<file path="config.mk">
export PLATFORM = asap7
export DESIGN_NAME = cascade_sequencer
export DESIGN_NICKNAME = d
export VERILOG_FILES = /design/src/rtl/cascade_pkg.sv /design/src/rtl/stage_feat_count.sv /design/src/rtl/cascade_sequencer.sv
export SDC_FILE = /design/constraint.sdc
export NUM_CORES = 1
export LEC_CHECK = 0
export BUFFER_PORTS_ARGS = -buffer_cell BUFx2_ASAP7_75t_R
export CAP_MARGIN = 20
export CORE_UTILIZATION = 50
export CORNER = BC
export CTS_BUF_LIST = BUFx4_ASAP7_75t_R BUFx8_ASAP7_75t_R BUFx16f_ASAP7_75t_R
export CTS_CLUSTER_SIZE = 28
export DETAILED_ROUTE_END_ITERATION = 6
export PLACE_DENSITY = 0.72
export SETUP_SLACK_MARGIN = 40.0
export SYNTH_ARGS = -nofsm -noshare
export SYNTH_HDL_FRONTEND = slang
export SYNTH_SLANG_ARGS = --single-unit
</file>
<file path="constraint.sdc">
# times in ps, capacitances in fF
create_clock -name Clk -period 408 [get_ports Clk]
set_input_delay 40.8 -clock Clk [delete_from_list [all_inputs] [get_ports Clk]]
set_output_delay 40.8 -clock Clk [all_outputs]
set_load 2 [all_outputs]
</file>
<file path="src/rtl/cascade_pkg.sv">
// Shared constants, feature-count table and state type for the Haar cascade sequencer.
package cascade_pkg;

  localparam int unsigned NUM_STAGES  = 22;
  localparam int unsigned TOTAL_FEATS = 2135;
  localparam int unsigned STAGE_W     = 5;
  localparam int unsigned FIDX_W      = 8;

  // Features per stage; the running sum of this table is the global feature address.
  localparam logic [FIDX_W-1:0] FEAT_COUNT [NUM_STAGES] = '{
    8'd3,   8'd16,  8'd21,  8'd39,  8'd33,  8'd44,  8'd50,  8'd51,
    8'd56,  8'd71,  8'd80,  8'd103, 8'd111, 8'd102, 8'd135, 8'd137,
    8'd140, 8'd160, 8'd177, 8'd182, 8'd211, 8'd213
  };

  typedef enum logic [2:0] {
    ST_IDLE,
    ST_ISSUE,
    ST_WAIT,
    ST_CHECK,
    ST_DONE
  } seq_state_e;

endpackage

</file>
<file path="src/rtl/stage_feat_count.sv">
// Combinational lookup of the number of features in a cascade stage.
module stage_feat_count
  import cascade_pkg::*;
(
  input  logic [STAGE_W-1:0] stage,
  output logic [FIDX_W-1:0]  feat_count_c
);

  always_comb begin
    feat_count_c = '0;
    for (int unsigned i = 0; i < NUM_STAGES; i++) begin
      if (stage == STAGE_W'(i)) feat_count_c = FEAT_COUNT[i];
    end
  end

endmodule

</file>
<file path="src/rtl/cascade_sequencer.sv">
// Walks one window through the Haar cascade: issues features, accumulates votes,
// checks each stage sum against its threshold and stops at the first rejection.
module cascade_sequencer #(
  parameter int unsigned VOTE_W     = 16,
  parameter int unsigned ACC_W      = 24,
  parameter int unsigned NUM_STAGES = 22,
  parameter int unsigned ADDR_W     = 12
) (
  input  logic                     Clk,
  input  logic                     Reset_n,
  input  logic                     start,
  input  logic                     abort,
  output logic                     busy,
  output logic                     feat_valid,
  input  logic                     feat_ready,
  output logic [ADDR_W-1:0]        feat_addr,
  output logic [4:0]               stage_idx,
  output logic [7:0]               feat_idx,
  input  logic                     vote_valid,
  input  logic signed [VOTE_W-1:0] vote,
  input  logic signed [ACC_W-1:0]  stage_thresh,
  output logic                     done,
  output logic                     face,
  output logic [4:0]               reject_stage
);

  import cascade_pkg::*;

  seq_state_e state, state_next;
  logic busy_d, feat_valid_d, done_d;
  logic signed [ACC_W-1:0] sum;
  logic [7:0] feat_count;
  logic last_feat, stage_pass, final_stage;

  stage_feat_count u_feat_count (
    .stage        (stage_idx),
    .feat_count_c (feat_count)
  );

  assign last_feat   = (feat_idx == (feat_count - 8'd1));
  assign stage_pass  = (sum >= stage_thresh);
  assign final_stage = (stage_idx == 5'(NUM_STAGES - 1));

  // State register; control outputs are registered copies of the next-state decode.
  always_ff @(posedge Clk or negedge Reset_n) begin
    if (!Reset_n) begin
      state      <= ST_IDLE;
      busy       <= 1'b0;
      feat_valid <= 1'b0;
      done       <= 1'b0;
    end else begin
      state      <= state_next;
      busy       <= busy_d;
      feat_valid <= feat_valid_d;
      done       <= done_d;
    end
  end

  always_comb begin
    state_next = state;
    case (state)
      ST_IDLE:  if (start) state_next = ST_ISSUE;
      ST_ISSUE: if (feat_ready) state_next = ST_WAIT;
      ST_WAIT:  if (vote_valid) state_next = last_feat ? ST_CHECK : ST_ISSUE;
      ST_CHECK: state_next = (stage_pass && !final_stage) ? ST_ISSUE : ST_DONE;
      ST_DONE:  state_next = ST_IDLE;
      default:  state_next = ST_IDLE;
    endcase
    if (abort && (state != ST_IDLE)) state_next = ST_IDLE;
  end

  always_comb begin
    busy_d       = (state_next == ST_ISSUE) || (state_next == ST_WAIT) ||
                   (state_next == ST_CHECK);
    feat_valid_d = (state_next == ST_ISSUE);
    done_d       = (state_next == ST_DONE);
  end

  // Datapath: counters, stage sum and held result; abort freezes everything.
  always_ff @(posedge Clk or negedge Reset_n) begin
    if (!Reset_n) begin
      stage_idx    <= '0;
      feat_idx     <= '0;
      feat_addr    <= '0;
      sum          <= '0;
      face         <= 1'b0;
      reject_stage <= '0;
    end else if (!abort || (state == ST_IDLE)) begin
      case (state)
        ST_IDLE: begin
          if (start) begin
            stage_idx <= '0;
            feat_idx  <= '0;
            feat_addr <= '0;
            sum       <= '0;
          end
        end
        ST_WAIT: begin
          if (vote_valid) begin
            sum <= sum + ACC_W'(vote);
            if (!last_feat) begin
              feat_idx  <= feat_idx + 8'd1;
              feat_addr <= feat_addr + ADDR_W'(1);
            end
          end
        end
        ST_CHECK: begin
          if (!stage_pass) begin
            reject_stage <= stage_idx;
            face         <= 1'b0;
          end else if (final_stage) begin
            reject_stage <= 5'(NUM_STAGES);
            face         <= 1'b1;
          end else begin
            stage_idx <= stage_idx + 5'd1;
            feat_idx  <= '0;
            feat_addr <= feat_addr + ADDR_W'(1);
            sum       <= '0;
          end
        end
        default: ;
      endcase
    end
  end

endmodule

</file>
# Word-level counts from Yosys, hierarchy flattened
# Index checks and enable logic that the tools add are counted.
[classes] add_sub_neg=5 order_cmp=1 eq_ne=35 n_mux=54 reduce_logical=16
[op_table] operator="8-bit 2-to-1 mux" count=13
[op_table] operator="24-bit 2-to-1 mux" count=4
[op_table] operator="24-bit one-hot mux with 3 select lines" count=1
[op_table] operator="12-bit 2-to-1 mux" count=5
[op_table] operator="5-bit by 4-bit == test with 1-bit output, second input constant" count=8
[op_table] operator="6-bit 2-to-1 mux" count=6
[op_table] operator="12-bit one-hot mux with 3 select lines" count=1
[op_table] operator="5-bit 2-to-1 mux" count=7
[op_table] operator="7-bit 2-to-1 mux" count=5
[op_table] operator="5-bit == test, second input constant" count=6
[op_table] operator="24-bit by 16-bit adder with 24-bit output" count=1
[op_table] operator="24-bit >= comparator" count=1
[op_table] operator="8-bit one-hot mux with 3 select lines" count=1
[op_table] operator="5-bit by 3-bit == test with 1-bit output, second input constant" count=4
[op_table] operator="3-bit 2-to-1 mux" count=5
[op_table] operator="12-bit by 1-bit adder with 12-bit output, second input constant" count=1
[op_table] operator="3-bit by 2-bit == test with 1-bit output, second input constant" count=4
[op_table] operator="3-bit one-hot mux with 4 select lines" count=1
[op_table] operator="5-bit by 2-bit == test with 1-bit output, second input constant" count=2
[op_table] operator="2-bit inequality test, second input constant" count=5
[op_table] operator="5-bit one-hot mux with 2 select lines" count=1
[op_table] operator="8-bit by 1-bit adder with 8-bit output, second input constant" count=1
[op_table] operator="8-bit == test" count=1
[op_table] operator="8-bit by 1-bit subtractor with 8-bit output, second input constant" count=1
[op_table] operator="other kinds (18)" count=26
[word_totals] reg_bits=61 in_bits=46 out_inout_bits=34 word_cells=121

# Logic depth before layout (Yosys ltp)
# Gate-level depths: netlist (run 1).
[depth] ltp_word=32 mapped_depth=13 mapped_depth_nobuf=12

# Hierarchy
# Synthesis (run 1) repeated with hierarchy kept, for this count alone.
[unflattened] cells_unflattened=665 area_unflattened_um2=83.573
[by_module_without_submodules] module="cascade_sequencer" instances=1 cells_per_inst=601 area_per_inst_um2=77.507 seq_area_each_um2=22.745
[by_module_without_submodules] module="stage_feat_count" instances=1 cells_per_inst=64 area_per_inst_um2=6.065 seq_area_each_um2=0.000

# Worst setup path after synthesis (run 1)
# OpenSTA, ideal clock, no wires.
[synth_path] path_type="reg2reg" start="register sum[1]" end="register sum[22]" setup_ps=14.7 arrival_time_ps=290.3 required_ps=393.3 slack_ps=103.1 path_stages_with_launch=12 path_buffers=0 period_less_slack_ps=304.9 path_cell_list="DFFASRHQNx1 -> OA211x2 -> AOI211x1 -> FAx1 -> OA22x2 -> AO21x1 -> NAND2x1 -> AO21x1 -> OA211x2 -> AO32x1 -> AND4x1 -> OR3x1"
[synth_via] elab_chain_len=3 word_cells_on_any_way=6 classes_between="1 x add/sub; 1 x order compare; 1 x eq/ne; 2 x mux; 1 x reduce/logical"
[synth_rtl] item="start, declared" line_no="cascade_sequencer.sv:31" source="logic signed [ACC_W-1:0] sum;"
[synth_rtl] item="start signal, assigned" line_no="cascade_sequencer.sv:100" source="sum <= sum + ACC_W'(vote);"
[synth_rtl] item="24-bit by 16-bit adder with 24-bit output / 24-bit >= comparator (equally long branches)" line_no="cascade_sequencer.sv:100, cascade_sequencer.sv:41"
[synth_rtl] item="24-bit 2-to-1 mux / 2-bit inequality test (equally long branches)"
[synth_rtl] item="24-bit one-hot mux with 3 select lines / 6-bit AND reduction (equally long branches)"
# Several ways; a longest one is shown, not always the timed one. The select of a mux whose other input is x is not followed.
# A chain may end at the register's enable or synchronous reset.

# Worst setup path after layout (run 1)
[layout_path] start="register stage_idx[0]" end="register feat_idx[3]"
[layout_via] elab_chain_len=27 word_cells_on_any_way=49 classes_between="1 x add/sub; 24 x eq/ne; 22 x mux; 2 x reduce/logical"
[layout_rtl] item="start, declared" line_no="cascade_sequencer.sv:17" source="output logic [4:0] stage_idx,"
[layout_rtl] item="start signal, assigned" line_no="cascade_sequencer.sv:115" source="stage_idx <= stage_idx + 5'd1;"
[layout_rtl] item="5-bit zero test" line_no="stage_feat_count.sv:12" source="if (stage == STAGE_W'(i)) feat_count_c = FEAT_COUNT[i];"
[layout_rtl] item="2-bit 2-to-1 mux" line_no="stage_feat_count.sv:12"
[layout_rtl] item="5-bit 2-to-1 mux (2 in series)" line_no="stage_feat_count.sv:12"
[layout_rtl] item="6-bit 2-to-1 mux (6 in series)" line_no="stage_feat_count.sv:12"
[layout_rtl] item="7-bit 2-to-1 mux (5 in series)" line_no="stage_feat_count.sv:12"
[layout_rtl] item="8-bit 2-to-1 mux (8 in series)" line_no="stage_feat_count.sv:12"
[layout_rtl] item="8-bit by 1-bit subtractor with 8-bit output" line_no="cascade_sequencer.sv:40" source="assign last_feat = (feat_idx == (feat_count - 8'd1));"
[layout_rtl] item="8-bit == test" line_no="cascade_sequencer.sv:40"
[layout_rtl] item="2-bit inequality test (no source line)"
[layout_rtl] item="7-bit AND reduction (no source line) (*)"
[layout_rtl] item="end signal, assigned" line_no="cascade_sequencer.sv:102" source="feat_idx <= feat_idx + 8'd1;"
[layout_rtl] item="end, declared" line_no="cascade_sequencer.sv:18" source="output logic [7:0] feat_idx,"
# Every way passes the cells marked *; elsewhere a longest branch is shown, timed or not.

==> run_results.csv, run 1 <==
group,metric,value,unit
run_status,status,"finished clean",
detailed_routing,avgViaCountPerCell,7.32,
pwr,switching_power,666,uW
die,die_x,14.6,um
finish,diodes,0,
placement,io_buffers,79,
clock_tree,cts_hold_buf,0,
clock_tree,cts_tree,"done",
die,rows,46,
finish,fin_util,0.569,
timing,hold_ws,16.1,ps
critical_path,cp-end-kind,"flop",
synth,syn-instance-count,630,
timing,setup_viol_count_final,0,
global_route,overflow,0,
detailed_routing,wl,1.67,mm
timing,fin_crit,358,ps
timing,timing.fmax,2790,MHz
die,dieArea,212,sq um
pwr,internal-power,785,uW
placement,place_congestion,0.551,
global_route,grt_usage,0.0972,
clock_tree,cts_setup_buffers,0,
pwr,p_sw_frac,0.459,
detailed_routing,drtIter0Drc,113,
placement,dp.cells,827,
die,io_pins,80,
detailed_routing,wl_per_cell,1.98,um
global_route,grt_pass1_vias,5906,
synth,synthArstFlopShare,1.00,
detailed_routing,drc,0,
run,max_cap_violations,0,
die,core-area,156,sq um
global_route,grt_max_degree,61,
critical_path,critPathMaxFanout,18,
critical_path,path_class,"flop to flop",
synth,ys_types,41,
clock_tree,htreeDepth,3,
finish,drive_gt1_frac,0.338,
clock_tree,clock-root-buffer,"BUFx4",
finish,fillers,833,
placement,placed_area,86.8,sq um
synth,ys.warnings.count,1,
synth,yosysSeqAreaShare,0.288,
detailed_routing,num_vias,6170,
finish,nNetsFinal,796,
min_path,hold_class,"input port to flop",
timing,slew_headroom,0.335,
clock_tree,cts_max_path_buffers,2,
timing,rsz0062_at_grt,"no",
clock_tree,clk_pin_slew,15,ps
pwr,p_total,1.45,mW
timing,finalCritPeriodShare,0.878,
pwr,pwr-share-seq,0.252,
timing,worstMarginPinSlew,213,ps
synth,syn_area,79.0,sq um
timing,tns,0,ps
synth,synthFlopType,"DFFASRHQNx1",
pwr,ir_drop,0.00637,V
clock_tree,clkSinkCount,60,
clock_tree,clock_latency,46,ps
critical_path,crit_arrival,400,ps
finish,syn_to_final_growth,12.2,%
timing,skew,2.51,ps
die,initial_core_util,0.507,
placement,dpl_worst_slack,41.8,ps
die,die_h,14.6,um
timing,hold_viol_final,0,
finish,stdcell_area,88.5,sq um
placement,hpwlAfterDp,1.24,mm
synth,synth-seq-cells,60,
synth,syn_area_per_cell,0.125,sq um
pwr,power_density,16400,nW/um^2
finish,finalNonFillerCells,843,
pwr,clkPwrFrac,0.115,
critical_path,crit_path_start_kind,"flop",
detailed_routing,final_antenna_net_count,0,
global_route,grt_pass1_wl,2.71,mm
pwr,leakagePower,50.1,nW
timing,fin_ws,49.6,ps
timing,report.final.slew_viol_count,0,
detailed_routing,drt_first_pass_iters,4,
pwr,comb_power_share,0.633,
clock_tree,cts_buffers,9,
critical_path,required,450,ps
cell usage after synthesis (2+ instances only):
cell	count	area share
INVx1	79	0.044
DFFASRHQNx1	60	0.29
AO21x1	45	0.050
AND2x2	41	0.045
NOR2x1	36	0.040
OAI21x1	32	0.047
AND3x1	31	0.034
XNOR2x2	30	0.061
OR3x1	28	0.031
NAND2x1	27	0.030
OA21x2	23	0.030
AO32x1	20	0.030
OR2x2	20	0.022
BUFx2	16	0.015
AOI21x1	13	0.019
BUFx3	13	0.014
AND4x1	11	0.014
AO22x1	11	0.018
OA211x2	11	0.016
OA22x2	9	0.017
OR4x1	8	0.010
MAJx2	7	0.012
OAI22x1	7	0.013
AO221x1	5	0.0092
AOI22x1	5	0.0092
BUFx6f	5	0.0092
OR5x1	5	0.0074
XOR2x2	5	0.010
AOI211x1	4	0.0089
XNOR2x1	4	0.0089
AND5x1	3	0.0044
FAx1	3	0.0078
BUFx4f	2	0.0030
INVx2	2	0.0015
NAND2x2	2	0.0037
OA222x2	2	0.0044
registers in the layout, summed over array words and instances, names as in the netlist:
name,count
sum,24
face,1
reject_stage,5
feat_addr,12
feat_idx,8
feat_valid,1
done,1
busy,1
stage_idx,5
state,2
cells by family after synthesis:
group,after synthesis,synth area share
XOR/XNOR,39,0.0800
buffers and inverters,118,0.0899
AO/OA/AOI/OAI,189,0.277
flip-flops,60,0.288
other,1,0.000554
AND/OR/NAND/NOR,213,0.245
adder cells (fa/ha/maj),10,0.0194
worst paths after layout:
path / from / endpoint / slack, ps / cells after the start
setup reg to reg: stage_idx[0]$_DFFE_PN0P_ / feat_idx[3]$_DFFE_PN0P_ / 50 / 9
min in group asynchronous: Reset_n / reject_stage[3]$_DFFE_PN0P_ / 31 / 1
max in group asynchronous: Reset_n / feat_addr[6]$_DFFE_PN0P_ / 330 / 1
setup / recovery: stage_idx[0]$_DFFE_PN0P_ / feat_idx[3]$_DFFE_PN0P_ / 50 / 9
hold reg to reg: reject_stage[2]$_DFFE_PN0P_ / reject_stage[2]$_DFFE_PN0P_ / 39 / 1
hold / removal: vote[0] / sum[0]$_DFFE_PN0P_ / 16 / 3
cell type report:
type                            count  area [sq um]  share of cell area
Clock buffer                       13          1.47              0.0166
Tap cell                           92          2.68              0.0303
Multi-Input combinational cell    452          49.2               0.556
Clock inverter                      2         0.117             0.00132
Inverter                           81          3.57              0.0403
Tie cell                           60          2.62              0.0296
Timing Repair Buffer               83          6.11              0.0690
Sequential cell                    60          22.7               0.257
worst max-delay path, stage by stage (launching register included):
cell and delay, ps:
DFFASRHQNx1 71, INVx1 45, AND2x2 25, AO21x1 14
AO32x1 20, XNOR2x2 25, OR5x1 42, OA21x2 46
AND5x1 35, OR3x1 20
layout by cell type (no fill, tap or decap), types with 7 or more instances in the layout:
cell / n
INVx1: 79
BUFx2: 79
DFFASRHQNx1: 60
TIEHIx1: 60
AO21x1: 45
AND2x2: 41
NOR2x1: 36
OAI21x1: 32
AND3x1: 31
XNOR2x2: 30
OR3x1: 28
NAND2x1: 26
OA21x2: 24
OR2x2: 20
AO32x1: 20
AOI21x1: 13
OA211x2: 11
AO22x1: 11
AND4x1: 11
BUFx4: 11
OA22x2: 9
OR4x1: 8
OAI22x1: 7
MAJx2: 7
timing repair:
action / CTS / global route
setup endpoints to repair: 1 / 6
pin swaps: 1 / 0
gates resized for setup: 0 / 1
gates cloned: 1 / 0
power groups by stage:
stage	registers, mW	logic (mW)	clock network, mW
final	0.365	0.918	0.167
after CTS	0.365	0.912	0.169
after global routing	0.372	0.956	0.176
after global placement	0.367	0.897	0
after detailed placement	0.369	0.909	0
after floorplan	0.315	0.892	0
routing by layer:
layer	part of all wire	global-route usage	wire, um	vias to the layer above
M3	0.51	0.206	850	388
M5	0.031	0.0253	51	0
M4	0.11	0.0331	177	62
M1	-	-	-	2361
M6	0	0	0	0
M2	0.35	0.208	586	3359
M7	0	0	0	-
Note: power is estimated with default switching activity, not from simulation.
==> run 2: changes to the inputs <==
--- a/config.mk
+++ b/config.mk
@@ -7,6 +7,7 @@
 export LEC_CHECK = 0
 export BUFFER_PORTS_ARGS = -buffer_cell BUFx2_ASAP7_75t_R
 export CAP_MARGIN = 20
+export CORE_MARGIN = 2.5
 export CORE_UTILIZATION = 50
 export CORNER = BC
 export CTS_BUF_LIST = BUFx4_ASAP7_75t_R BUFx8_ASAP7_75t_R BUFx16f_ASAP7_75t_R
==> run_results.csv, run 2 (synthesized netlist as in run 1, its figures left out) <==
group,metric,value,unit
run_status,status,"finished clean",
finish,diodes,0,
detailed_routing,final_antenna_net_count,0,
finish,largest_reg_flops,24,
detailed_routing,route.m4.wl,209,um
timing,tns,0,ps
detailed_routing,avgViaCountPerCell,7.35,
clock_tree,htreeDepth,3,
critical_path,cpMaxStageDelayCell,"DFFASRHQNx1",
timing,fin_ws,51.1,ps
critical_path,cp_cell_sequence,"INVx1 -> AND2x2 -> AO21x1 -> AO32x1 -> XNOR2x2 -> OR5x1 -> OA21x2 -> BUFx3 -> OA21x2 -> OAI22x1",
placement,dpl_worst_slack,61.8,ps
critical_path,critPathMaxStageDelay,71,ps
clock_tree,clkSinkCount,60,
timing,hold_viol_final,0,
detailed_routing,num_vias,6188,
placement,io_buffers,79,
global_route,grt_usage,0.0676,
clock_tree,cts_tree,"done",
timing,rsz0062_at_grt,"no",
die,dieArea,309,sq um
critical_path,timing.rr.start,"stage_idx[0]$_DFFE_PN0P_",
critical_path,critPathMaxFanout,17,
finish,final_cell_mix,"INVx1, BUFx2, DFFASRHQNx1, TIEHIx1, AO21x1",
min_path,worstHoldStart,"vote[0]",
timing,report.final.slew_viol_count,0,
finish,multiInputGateArea,49.1,sq um
die,core-area,152,sq um
critical_path,cp-end-kind,"flop",
finish,top_register,"sum",
detailed_routing,drc,0,
critical_path,crit_top_cell,"OA21x2",
die,initial_core_util,0.521,
min_path,hold_depth,3,
finish,drive_gt1_frac,0.338,
critical_path,critPathBufInv,2,
critical_path,path_class,"flop to flop",
min_path,hold_class,"input port to flop",
finish,regArea,22.7,sq um
clock_tree,cts_setup_buffers,0,
timing,timing.fmax,2800,MHz
critical_path,crit_path_start_kind,"flop",
pwr,p_total,1.44,mW
clock_tree,cts_buffers,9,
pwr,power_density,16300,nW/um^2
critical_path,r2r_cells,10,
timing,fin_crit,357,ps
timing,finalCritPeriodShare,0.875,
pwr,leakagePower,50.0,nW
timing,skew,2.90,ps
global_route,overflow,0,
finish,top_regs,"sum (24), feat_addr (12), feat_idx (8)",
clock_tree,clock_latency,47,ps
critical_path,r2r_slack,51,ps
placement,place_congestion,0.558,
finish,finalNonFillerCells,842,
critical_path,crit_cells,10,
placement,hpwlAfterDp,1.35,mm
timing,hold_ws,15.1,ps
global_route,grt_max_degree,61,
die,io_pins,80,
finish,syn_to_final_growth,12.1,%
global_route,grt_pass1_vias,5683,
detailed_routing,wl_m2,624,um
global_route,grt_pass1_wl,2.75,mm
detailed_routing,drt_first_pass_iters,4,
clock_tree,cts_max_path_buffers,2,
timing,slew_headroom,0.320,
timing,worstMarginPinSlew,218,ps
critical_path,crit_family,"compound AO/OA/AOI/OAI gates",
die,rows,45,
timing,setup_viol_count_final,0,
min_path,hold_end,"sum[0]$_DFFE_PN0P_",
clock_tree,clk_pin_slew,16,ps
critical_path,required,440,ps
detailed_routing,drtIter0Drc,166,
clock_tree,cts_resized,0,
die,die_h,17.6,um
placement,dp.cells,826,
detailed_routing,wl,1.73,mm
critical_path,r2r-end,"feat_addr[3]$_DFFE_PN0P_",
finish,nNetsFinal,796,
run,max_cap_violations,0,
pwr,ir_drop,0.00541,V
finish,fillers,859,
detailed_routing,wl_per_cell,2.05,um
detailed_routing,wl_m3,822,um
critical_path,crit_arrival,389,ps
clock_tree,clock-root-buffer,"BUFx4",
clock_tree,cts_hold_buf,0,
die,die_x,17.6,um
run 2: cell type report:
class,instances,area share
timing repair buffer,84,0.0707
inverter,81,0.0403
multi-input combinational,451,0.554
sequential,60,0.257
tap,90,0.0296
clock inverter,4,0.00313
tie,60,0.0296
clock buffer,12,0.0155
run 2: metal layers:
metal,GRT usage,part of all wire,vias up
M5,0.0218,0.041,0
M4,0.0310,0.12,51
M2,0.143,0.36,3399
M6,0,0,0
M1,-,-,2359
M3,0.134,0.48,379
M7,0,0,-
run 2: how the worst max path moves through the flow:
stage / start / endpoint / slack, ps
3_5_place_dp: stage_idx[0]$_DFFE_PN0P_ / feat_addr[3]$_DFFE_PN0P_ / 62
6_report: stage_idx[0]$_DFFE_PN0P_ / feat_addr[3]$_DFFE_PN0P_ / 51
5_1_grt: stage_idx[1]$_DFFE_PN0P_ / feat_addr[3]$_DFFE_PN0P_ / 44
4_1_cts: stage_idx[0]$_DFFE_PN0P_ / feat_addr[3]$_DFFE_PN0P_ / 57
2_1_floorplan: sum[1]$_DFFE_PN0P_ / sum[22]$_DFFE_PN0P_ / 103
3_3_place_gp: stage_idx[1]$_DFFE_PN0P_ / feat_addr[3]$_DFFE_PN0P_ / 66
run 2: worst reg2reg max path: stages (launching register included):
cell         delay [ps]
DFFASRHQNx1          71
INVx1                44
AND2x2               25
AO21x1               14
AO32x1               20
XNOR2x2              25
OR5x1                35
OA21x2               38
BUFx3                35
OA21x2               22
OAI22x1              11
run 2: where the power goes:
| group | switching (mW) | internal (mW) | total, mW |
|---|---|---|---|
| registers | 0.112 | 0.254 | 0.365 |
| logic | 0.466 | 0.443 | 0.909 |
| clock network | 0.0854 | 0.0845 | 0.170 |
| total | 0.663 | 0.781 | 1.44 |
run 2: per-stage QoR:
stage,utilization,area (sq um)
2_1_floorplan,-,81.5
3_3_place_gp,0.573,86.9
3_5_place_dp,0.573,86.9
4_1_cts,0.584,88.5
5_1_grt,0.584,88.5
6_report,0.584,88.5
==> run 3: changes to the inputs <==
--- a/config.mk
+++ b/config.mk
@@ -14,6 +14,7 @@
 export CTS_CLUSTER_SIZE = 28
 export DETAILED_ROUTE_END_ITERATION = 6
 export PLACE_DENSITY = 0.72
+export RECOVER_POWER = 100
 export SETUP_SLACK_MARGIN = 40.0
 export SYNTH_ARGS = -nofsm -noshare
 export SYNTH_HDL_FRONTEND = slang
==> run_results.csv, run 3 (synthesized netlist as in run 1, its figures left out) <==
group,metric,value,unit
clock_tree,cts_buffers,9,
finish,drive_gt1_frac,0.335,
finish,final_cell_mix,"BUFx2, INVx1, DFFASRHQNx1, TIEHIx1, AO21x1",
die,die_h,17.6,um
critical_path,critPathMaxFanout,17,
placement,hpwlAfterDp,1.35,mm
timing,fin_crit,371,ps
timing,slew_headroom,0.319,
min_path,hold_class,"input port to flop",
timing,skew,2.86,ps
finish,syn_to_final_growth,12.0,%
clock_tree,cts_tree,"done",
critical_path,required,440,ps
finish,layout_commonest_cell,"BUFx2",
critical_path,r2r-end,"feat_addr[3]$_DFFE_PN0P_",
detailed_routing,drc,0,
detailed_routing,drtIter0Drc,177,
clock_tree,clock_latency,47,ps
min_path,worstHoldStart,"vote[0]",
clock_tree,clock-root-buffer,"BUFx4",
timing,hold_viol_final,0,
detailed_routing,wl_m2,622,um
clock_tree,cts_max_path_buffers,2,
die,dieArea,309,sq um
clock_tree,cts_hold_buf,0,
critical_path,cp-end-kind,"flop",
min_path,hold_end,"sum[0]$_DFFE_PN0P_",
global_route,grt_max_degree,61,
detailed_routing,final_antenna_net_count,0,
critical_path,crit_start,"stage_idx[3]$_DFFE_PN0P_",
detailed_routing,num_vias,6182,
global_route,grt_usage,0.0676,
clock_tree,htreeDepth,3,
timing,setup_viol_count_final,0,
die,core-area,152,sq um
critical_path,crit_arrival,402,ps
timing,report.final.slew_viol_count,0,
finish,diodes,0,
detailed_routing,route.m4.wl,210,um
critical_path,timing.rr.start,"stage_idx[3]$_DFFE_PN0P_",
detailed_routing,wl_per_cell,2.05,um
placement,dp.cells,826,
detailed_routing,wl,1.73,mm
pwr,ir_drop,0.00541,V
detailed_routing,avgViaCountPerCell,7.34,
min_path,hold_depth,3,
run_status,status,"finished clean",
finish,largest_reg_flops,24,
global_route,overflow,0,
die,io_pins,80,
timing,rsz0062_at_grt,"no",
critical_path,r2r_cells,10,
placement,io_buffers,79,
pwr,leakagePower,49.9,nW
run,max_cap_violations,0,
placement,place_congestion,0.558,
critical_path,r2r_slack,37,ps
pwr,power_density,16300,nW/um^2
finish,top_regs,"sum (24), feat_addr (12), feat_idx (8)",
finish,top_register,"sum",
detailed_routing,drt_first_pass_iters,4,
global_route,grt_pass1_vias,5683,
die,die_x,17.6,um
timing,timing.fmax,2700,MHz
detailed_routing,wl_m3,822,um
timing,finalCritPeriodShare,0.908,
pwr,p_total,1.44,mW
die,initial_core_util,0.521,
timing,worstMarginPinSlew,218,ps
finish,finalNonFillerCells,842,
global_route,grt_pass1_wl,2.75,mm
critical_path,crit_path_start_kind,"flop",
clock_tree,clk_pin_slew,16,ps
finish,nNetsFinal,796,
critical_path,path_class,"flop to flop",
clock_tree,clkSinkCount,60,
die,rows,45,
timing,tns,0,ps
clock_tree,cts_resized,0,
clock_tree,cts_setup_buffers,0,
## run 3: cell types whose count changed in the layout (fill, tap and decap cells not counted)
cell	previous run	this run
BUFx2	79	82
BUFx3	4	1
INVx1	79	81
INVx2	3	1
## run 3: layout make-up
cell class,count,area [sq um]
clock inverter,4,0.277
tie,60,2.62
clock buffer,12,1.37
sequential,60,22.7
multi-input combinational,451,49.1
tap,90,2.62
fill,861,63.1
timing repair buffer,84,6.21
inverter,81,3.54
## run 3: stage by stage
| stage | cell area (sq um) | setup WS [ps] | util | hold WS (ps) |
|---|---|---|---|---|
| 2_1_floorplan | 81.5 | 103 | - | 23.9 |
| 3_3_place_gp | 86.9 | 66.1 | 0.573 | 38.3 |
| 3_5_place_dp | 86.9 | 61.8 | 0.573 | 38.6 |
| 4_1_cts | 88.5 | 57.2 | 0.584 | 13.5 |
| 5_1_grt | 88.5 | 27.7 | 0.584 | 13.0 |
| 6_report | 88.5 | 37.4 | 0.584 | 15.1 |
## run 3: worst max-delay path: stages (launching register included)
cell         delay, ps
DFFASRHQNx1         77
INVx1               37
AO32x1              29
AO21x1              16
AO21x1              22
OR5x1               32
OA211x2             27
OA21x2              36
BUFx2               38
OA21x2              23
OAI22x1             11
## run 3: routing by layer
layer,GRT usage,vias to the layer above,part of all wire
M5,0.0218,0,0.041
M1,-,2359,-
M4,0.0310,51,0.12
M2,0.143,3390,0.36
M7,0,-,0
M3,0.134,382,0.48
M6,0,0,0
## run 3: worst max-delay path by stage
stage,end,cells past startpoint
after floorplan,sum[22]$_DFFE_PN0P_,11
after global routing,feat_addr[3]$_DFFE_PN0P_,10
after CTS,feat_addr[3]$_DFFE_PN0P_,10
after global placement,feat_addr[3]$_DFFE_PN0P_,9
final,feat_addr[3]$_DFFE_PN0P_,10
after detailed placement,feat_addr[3]$_DFFE_PN0P_,10
## run 3: power by group
part	leakage (nW)	switching, mW	internal, mW
sequential	6.25	0.112	0.254
clock	1.24	0.0851	0.0845
combinational	42.4	0.466	0.441
